$ cat config.mk
export PLATFORM = ihp-sg13g2
export DESIGN_NAME = encrypt_stream
export DESIGN_NICKNAME = d
export VERILOG_FILES = /design/src/rtl/encrypt_pkg.sv /design/src/rtl/enc_table.sv /design/src/rtl/encrypt_stream.sv
export SDC_FILE = /design/constraint.sdc
export NUM_CORES = 2
export LEC_CHECK = 0
export ABC_AREA = 0
export BUFFER_PORTS_ARGS = -buffer_cell sg13g2_buf_2
export CAP_MARGIN = 20
export CORE_AREA = 18 18 636 762
export DETAILED_ROUTE_END_ITERATION = 16
export DIE_AREA = 0 0 654 780
export GPL_ROUTABILITY_DRIVEN = 0
export GPL_TIMING_DRIVEN = 0
export PLACE_DENSITY = 0.58
export SLEW_MARGIN = 20
export SYNTH_ARGS = -nofsm -noshare
export SYNTH_HDL_FRONTEND = slang
export SYNTH_HIERARCHICAL = 1
export SYNTH_SLANG_ARGS = --single-unit
$ cat constraint.sdc
create_clock -name clk -period 4.6 [get_ports clk]
set_input_delay 0.92 -clock clk [delete_from_list [all_inputs] [get_ports clk]]
set_output_delay 0.92 -clock clk [all_outputs]
set_load 0.005 [all_outputs]
$ cat src/rtl/encrypt_pkg.sv
// Shared widths, FSM state type, table write payload and the golden forward mapping.
package encrypt_pkg;

   localparam int unsigned DATA_W    = 8;
   localparam int unsigned ADDR_W    = 8;
   localparam int unsigned TBL_DEPTH = 256;
   localparam logic [DATA_W-1:0] ERR_VAL = 8'hFF;

   typedef enum logic {ST_INIT, ST_RUN} state_e;

   typedef struct packed {
      logic              we;
      logic [ADDR_W-1:0] addr;
      logic [DATA_W-1:0] data;
   } tbl_wr_t;

   // enc(x) = x+1, with 0xFF mapped to ERR_VAL since decrypt has no preimage for it
   function automatic logic [DATA_W-1:0] enc_ref(input logic [DATA_W-1:0] x);
      return (x == 8'hFF) ? ERR_VAL : DATA_W'(x + 8'd1);
   endfunction

endpackage

$ cat src/rtl/enc_table.sv
// 256x8 substitution RAM: one synchronous write port, one synchronous read-before-write read port.
module enc_table
   import encrypt_pkg::*;
(
   input  logic              clk,
   input  logic              reset,
   input  tbl_wr_t           wr_i,
   input  logic              rd_en_i,
   input  logic [ADDR_W-1:0] rd_addr_i,
   output logic [DATA_W-1:0] rd_data_o
);

   logic [DATA_W-1:0] mem_q [TBL_DEPTH];
   logic [DATA_W-1:0] rd_data_q;

   always_ff @(posedge clk) begin
      if (wr_i.we) begin
         mem_q[wr_i.addr] <= wr_i.data;
      end
   end

   // Read register doubles as the stream output stage; it holds while no lookup is issued
   always_ff @(posedge clk) begin
      if (reset) begin
         rd_data_q <= '0;
      end else if (rd_en_i) begin
         rd_data_q <= mem_q[rd_addr_i];
      end
   end

   assign rd_data_o = rd_data_q;

endmodule

$ cat src/rtl/encrypt_stream.sv
// Byte-stream encryptor: table load after reset, runtime re-keying, one-stage registered lookup.
module encrypt_stream #(
   parameter int unsigned DATA_W  = 8,
   parameter logic [7:0]  ERR_VAL = 8'hFF,
   parameter int unsigned CNT_W   = 16
) (
   input  logic              clk,
   input  logic              reset,
   input  logic              in_valid,
   output logic              in_ready,
   input  logic [DATA_W-1:0] in_data,
   output logic              out_valid,
   input  logic              out_ready,
   output logic [DATA_W-1:0] out_data,
   output logic              out_err,
   input  logic              cfg_we,
   input  logic [7:0]        cfg_addr,
   input  logic [7:0]        cfg_data,
   output logic              init_done,
   output logic [CNT_W-1:0]  byte_cnt,
   output logic [CNT_W-1:0]  err_cnt
);
   import encrypt_pkg::*;

   state_e            state_q;
   logic [7:0]        idx_q;
   logic              init_done_q;
   logic              out_valid_q;
   logic              out_err_q;
   logic [CNT_W-1:0]  byte_cnt_q, byte_cnt_d;
   logic [CNT_W-1:0]  err_cnt_q, err_cnt_d;
   logic              xfer;
   logic              is_err;
   tbl_wr_t           wr;

   assign in_ready = (state_q == ST_RUN) && (!out_valid_q || out_ready);
   assign xfer     = in_valid && in_ready;
   assign is_err   = (in_data == 8'hFF);

   // Table write port: the init sweep owns it until RUN, then cfg takes over
   always_comb begin
      wr = '0;
      if (state_q == ST_INIT) begin
         wr.we   = 1'b1;
         wr.addr = idx_q;
         wr.data = (idx_q == 8'hFF) ? ERR_VAL : idx_q + 8'd1;
      end else begin
         wr.we   = cfg_we;
         wr.addr = cfg_addr;
         wr.data = cfg_data;
      end
   end

   // Saturating counters
   always_comb begin
      byte_cnt_d = byte_cnt_q;
      err_cnt_d  = err_cnt_q;
      if (xfer && (byte_cnt_q != '1)) begin
         byte_cnt_d = byte_cnt_q + CNT_W'(1);
      end
      if (xfer && is_err && (err_cnt_q != '1)) begin
         err_cnt_d = err_cnt_q + CNT_W'(1);
      end
   end

   always_ff @(posedge clk) begin
      if (reset) begin
         state_q     <= ST_INIT;
         idx_q       <= '0;
         init_done_q <= 1'b0;
         out_valid_q <= 1'b0;
         out_err_q   <= 1'b0;
         byte_cnt_q  <= '0;
         err_cnt_q   <= '0;
      end else begin
         case (state_q)
            ST_INIT: begin
               idx_q <= idx_q + 8'd1;
               if (idx_q == 8'hFF) begin
                  state_q     <= ST_RUN;
                  init_done_q <= 1'b1;
               end
            end
            ST_RUN: begin
               if (xfer) begin
                  out_valid_q <= 1'b1;
                  out_err_q   <= is_err;
               end else if (out_ready) begin
                  out_valid_q <= 1'b0;
               end
               byte_cnt_q <= byte_cnt_d;
               err_cnt_q  <= err_cnt_d;
            end
            default: state_q <= ST_INIT;
         endcase
      end
   end

   enc_table u_table (
      .clk       (clk),
      .reset     (reset),
      .wr_i      (wr),
      .rd_en_i   (xfer),
      .rd_addr_i (in_data),
      .rd_data_o (out_data)
   );

   assign out_valid = out_valid_q;
   assign out_err   = out_err_q;
   assign init_done = init_done_q;
   assign byte_cnt  = byte_cnt_q;
   assign err_cnt   = err_cnt_q;

endmodule

Word level (Yosys, flattened, before mapping). Memory sizes are Yosys's and may differ from the RTL's. A register that Yosys moved wholly into a read port is not among the register bits. Index checks and enable logic that the tools add are counted.

Word-level logic and storage cells: 37. Bits in writable memories: 2048. Input port bits: 29. Memories kept: 1. Output and inout bits: 44. Bits in registers: 44.

Memories: u_table.mem_q (words 256, width 8, read ports 1, clocked after memory_dff 1, write ports 1, RTL line enc_table.sv:13) `logic [DATA_W-1:0] mem_q [TBL_DEPTH];`.

Bitwise logic cells: 1. Eq/ne operators: 4. Multiplexer cells: 8. Add/subtract/negate cells: 3. Reductions and logical operators: 13.

Operator list (number): $add 16x1->16 const B (2); $ne 16x16->1 const B (2); $mux 17 (1); $eq 8x8->1 const B (2); $reduce_and 2->1 (5); $add 8x1->8 const B (1); $mux 8 (1); $mux 1 (6); $logic_and 1x1->1 (5); $reduce_bool 2->1 (1); $logic_not 1->1 (1); $logic_or 1x1->1 (1); $not 1->1 (1).

Logic depth before layout (Yosys ltp).
Depth after elaboration: 7. Mapped depth: 13. Depth with buffers taken out: 10.

Modules after synthesis. The synthesis kept the hierarchy.

By module, submodules not included: enc_table (seq. area each 100721.0 um2, cells each 6352, area an instance 177926.0 um2, instances 1); encrypt_stream (seq. area each 2155.5 um2, cells each 283, area an instance 4481.4 um2, instances 1).

Worst setup path before layout. OpenSTA, ideal clock, no wires.

Path type: in2reg. From: input in_data[2]. To: register u_table.rd_data_q[5], in the netlist u_table/rd_data_o[5] (read register of u_table.mem_q). Data required time: 4.475 ns. Path buffers: 5. Cell stages on the path: 10. Data arrival time: 2.029 ns. Library setup time: 0.125 ns. Path slack: 2.446 ns. Path through: buf_16 -> buf_16 -> buf_16 -> buf_16 -> buf_8 -> mux4_1 -> mux4_1 -> a221oi_1 -> nand2b_1 -> nand3_1.

RTL lines: start, declared (RTL line encrypt_stream.sv:11) `input logic [DATA_W-1:0] in_data,`; end, declared (RTL line enc_table.sv:14) `logic [DATA_W-1:0] rd_data_q;`.

==> impl_table.tex <==
\begin{tabular}{lr}
\hline
Metric & Value \\
\hline
\multicolumn{2}{l}{\textbf{Outcome}} \\
Outcome & finished with violations \\
Violated checks & fanout limit, setup timing \\
\multicolumn{2}{l}{\textbf{Setup path}} \\
Startpoint of the most critical setup path & in\_data[2] \\
Worst r2r dst & u\_table/mem\_q[209][3]\$\_DFFE\_PP\_ \\
Startpoint of the worst-slack reg-to-reg timing path & idx\_q[1]\$\_SDFFE\_PP0N\_ \\
CP Max Fanout & 8 \\
WS Path Type & in2reg \\
Worst path slowest cell & nand4\_1 \\
Ordered list of cells on the worst path & buf\_2 > buf\_16 > buf\_16 > buf\_16 > buf\_1 > buf\_8 > buf\_16 > buf\_1 > buf\_16 > buf\_2 > buf\_8 > buf\_1 > mux4\_1 > a21oi\_1 > o21ai\_1 > nand4\_1 > nand3\_1 \\
Cells on worst reg2reg path & 11 \\
Critical path launch point type & input port \\
Crit. End Element & register \\
Buf/Inv on CP & 12 \\
Data required, critical path & 4910 ps \\
Delay contributed by the slowest stage of the critical path & 570 ps \\
Arrival time at the worst endpoint & 5190 ps \\
Most common cell type on the critical path & buf\_16 \\
Internal reg-to-reg setup slack & 1280 ps \\
Cell class contributing the biggest share of worst-path delay & buffers and inverters \\
\multicolumn{2}{l}{\textbf{STA}} \\
Setup clock skew after layout & 18.8 ps \\
F\_max & 0.205 GHz \\
Time the final worst path needs with I/O delays and setup & 4880 ps \\
Max-slew headroom at the worst pin & 0.582 \\
Setup repair after global routing missed its margin & true \\
Finish-stage setup viols & 4 \\
Period Utilization, post-route & 1.06 \\
Number of hold violations in the final report & 0 \\
Hold slack final & 298 ps \\
Number of max-fanout violations in the final report & 2 \\
Total count of max-transition violations in the final report & 0 \\
Slew of the pin with the lowest slew margin & 1050 ps \\
Post-route setup slack & -279 ps \\
\multicolumn{2}{l}{\textbf{Route}} \\
Routed wire length & 664000 um \\
Initial detailed-routing violation count & 7633 \\
Detailed Routing Iterations Pass 1 & 5 \\
Via-per-instance ratio & 7.09 \\
Post-detailed-route wirelength per cell & 68.5 um \\
DRT antenna net count & 0 \\
Number of remaining DRC errors & 0 \\
Routed via count & 68700 \\
\multicolumn{2}{l}{\textbf{GRT}} \\
Vias in the first global route & 66500 \\
Most heavily used metal layer in global routing & Metal2 \\
Wire length of the first global-routing pass & 832000 um \\
Total global-route track usage & 0.162 \\
Metal4 demand-to-capacity share in global routing & 0.0472 \\
Metal3 routing resource usage after global routing & 0.253 \\
Antenna violations before repair & 46 \\
Remaining Overflow, GRT & 0 \\
Metal2 Use GR & 0.350 \\
Largest net degree at the start of global routing & 9 \\
\multicolumn{2}{l}{\textbf{Min path}} \\
Number of cells on the worst hold path & 2 \\
Capture endpoint of the worst hold path & init\_done\$\_SDFFE\_PP0P\_ \\
Hold path startpoint & init\_done\$\_SDFFE\_PP0P\_ \\
Hold crit path type & reg2reg \\
\multicolumn{2}{l}{\textbf{Die}} \\
Number of placement rows & 196 \\
Ports & 73 \\
Die Outline Area & 510000 sq um \\
Die H & 780 um \\
Initial Util & 0.399 \\
Core box area & 458000 sq um \\
DIE WIDTH & 654 um \\
Tap Cells & 0 \\
\multicolumn{2}{l}{\textbf{Yosys}} \\
Most numerous cell types in the synthesized netlist & mux2\_1, dfrbpq\_1, mux4\_1, nor2\_1, buf\_1 \\
Most instantiated library cell after synthesis & mux2\_1 \\
Largest family of logic cells by synthesized area & multiplexers \\
Cells after synthesis & 6635 \\
Warning count from the yosys run & 4 \\
Complex-gate fraction of the synthesized area & 0.0132 \\
Multiplexer area fraction after synthesis & 0.328 \\
Portion of synthesized cell area occupied by the leading cell type & 0.564 \\
Post-synth design cell area & 182000 sq um \\
Post-synthesis share of cell area spent on xor and xnor gates & 0.00159 \\
Simple logic cell fraction of the synthesized area & 0.0351 \\
Number of library cell types mapped by synthesis & 41 \\
Area leader, netlist & dfrbpq\_1 \\
Leading cell types by total area after synthesis & dfrbpq\_1, mux2\_1, mux4\_1 \\
Mean Syn Cell Area & 27.5 sq um \\
Portion of the post-synthesis area used by sequential elements & 0.564 \\
\#FFs+latches synth & 2100 \\
Prevailing post-synth register cell & dfrbpq\_1 \\
\multicolumn{2}{l}{\textbf{Placed design}} \\
Placement Cell Area & 203000 sq um \\
Number of port buffers & 72 \\
Dpl hpwl & 528000 um \\
\multicolumn{2}{l}{\textbf{CTS}} \\
TritonCTS clock tree & done \\
H-tree level count & 6 \\
Maximum root-to-sink buffer count & 4 \\
Worst-Skew Late Latency & 450 ps \\
Cell at the root of the clock tree & buf\_16 \\
Clock slew at reported path FFs & 30 ps \\
Hold buffer count at CTS & 0 \\
Clock buffers created by TritonCTS & 336 \\
Post-CTS setup-driven buffer insertion count & 0 \\
Clock net sink count & 2100 \\
\multicolumn{2}{l}{\textbf{Layout}} \\
Share of layout cells above drive strength 1 & 0.111 \\
Layout area overhead & 20.8\% \\
Fin area & 220000 sq um \\
Number of nets at the end of the flow & 9649 \\
\multicolumn{2}{l}{\textbf{Pwr}} \\
Total Power Consumption & 0.0460 W \\
Peak supply drop & 6860 uV \\
Pwr dens & 209 nW/um\^{}2 \\
Leak & 16400 nW \\
\multicolumn{2}{l}{\textbf{Run}} \\
Number of maximum-capacitance constraint violations & 0 \\
\hline
\end{tabular}
## kinds of logic (layout without fill, tap and decap cells)
logic type / Yosys count / count (layout)
compound gates: 236 / 236
simple gates: 776 / 776
other cells: 2 / 2123
xor+xnor: 20 / 20
buf+inv: 819 / 1754
flops: 2100 / 2100
mux: 2682 / 2682
## power by group
part           switching [W]  internal, W
sequential         0.0000688       0.0250
combinational        0.00163     0.000984
clock                0.00617       0.0122
## sequential cells by signal, summed over array words and instances, names as in the netlist
register and count:
state_q 1, err_cnt 16, init_done 1, byte_cnt 16, u_table/mem_q 2048, u_table/rd_data_o 8
idx_q 8, out_err 1, out_valid 1
## metal layers
metal   vias to the layer above  wire (um)  share of wire
Metal1                    30500          -              -
Metal2                    34000     292000           0.44
Metal3                     3759     283000           0.43
Metal4                      395      76900           0.12
Metal5                        -      12200          0.018
## cells in the final DEF (no fill, tap or decap), types with 3 or more instances in the layout
| master | n |
|---|---|
| mux2_1 | 2119 |
| dfrbpq_1 | 2100 |
| tiehi | 2100 |
| buf_1 | 660 |
| mux4_1 | 563 |
| buf_16 | 406 |
| nor2_1 | 301 |
| buf_4 | 260 |
| buf_2 | 237 |
| nand2_1 | 169 |
| buf_8 | 159 |
| o21ai_1 | 84 |
| a21oi_1 | 73 |
| nand2b_1 | 71 |
| nand3_1 | 60 |
| a22oi_1 | 38 |
| nor2b_1 | 32 |
| nor3_1 | 32 |
| inv_1 | 28 |
| a221oi_1 | 28 |
| nand4_1 | 25 |
| and2_1 | 25 |
| antennanp | 23 |
| nor4_1 | 17 |
| or2_1 | 13 |
| a21o_1 | 13 |
| xnor2_1 | 12 |
| xor2_1 | 8 |
| or3_1 | 8 |
| and3_1 | 7 |
| and4_1 | 4 |
| or4_1 | 3 |
## timing repair
item / 4_1_cts / 5_1_grt
endpoints found under the hold margin: 0 / 0
pin swaps: 1 / 0
resized for setup: 26 / 8
setup endpoints to repair: 8 / 5
## stage by stage
stage          TNS, ps   util  std cells  setup slack, ps
2_1_floorplan        0      -       8733             2450
3_3_place_gp         0  0.433       8805              604
3_5_place_dp    -13300  0.443       9281            -1960
4_1_cts          -29.3  0.481       9666            -29.3
5_1_grt           -105  0.481       9671            -86.8
6_report          -547  0.481       9691             -279
## tightest hold or removal path: stages (launching register included)
cell and delay [ps]:
dfrbpq_1 180, a21oi_1 50, nor2_1 30
## cell type report
cell class | count | area (sq um)
Tie cell | 2100 | 15200
Buffer | 788 | 10300
Clock buffer | 385 | 17500
Sequential cell | 2100 | 103000
Inverter | 31 | 178
Antenna cell | 23 | 125
Multi-Input combinational cell | 3714 | 69000
Clock inverter | 1 | 10.9
Timing Repair Buffer | 549 | 5090
Fill cell | 24400 | 237000
## worst max-delay path by stage
stage,cells after the start,end
finish,17,u_table/rd_data_o[1]$_SDFFE_PP0P_
global route,17,u_table/rd_data_o[1]$_SDFFE_PP0P_
CTS,17,u_table/rd_data_o[1]$_SDFFE_PP0P_
detailed placement,18,u_table/rd_data_o[2]$_SDFFE_PP0P_
global placement,12,u_table/rd_data_o[1]$_SDFFE_PP0P_
floorplan,10,u_table/rd_data_o[5]$_SDFFE_PP0P_
Power figures use the tool's default switching activity.
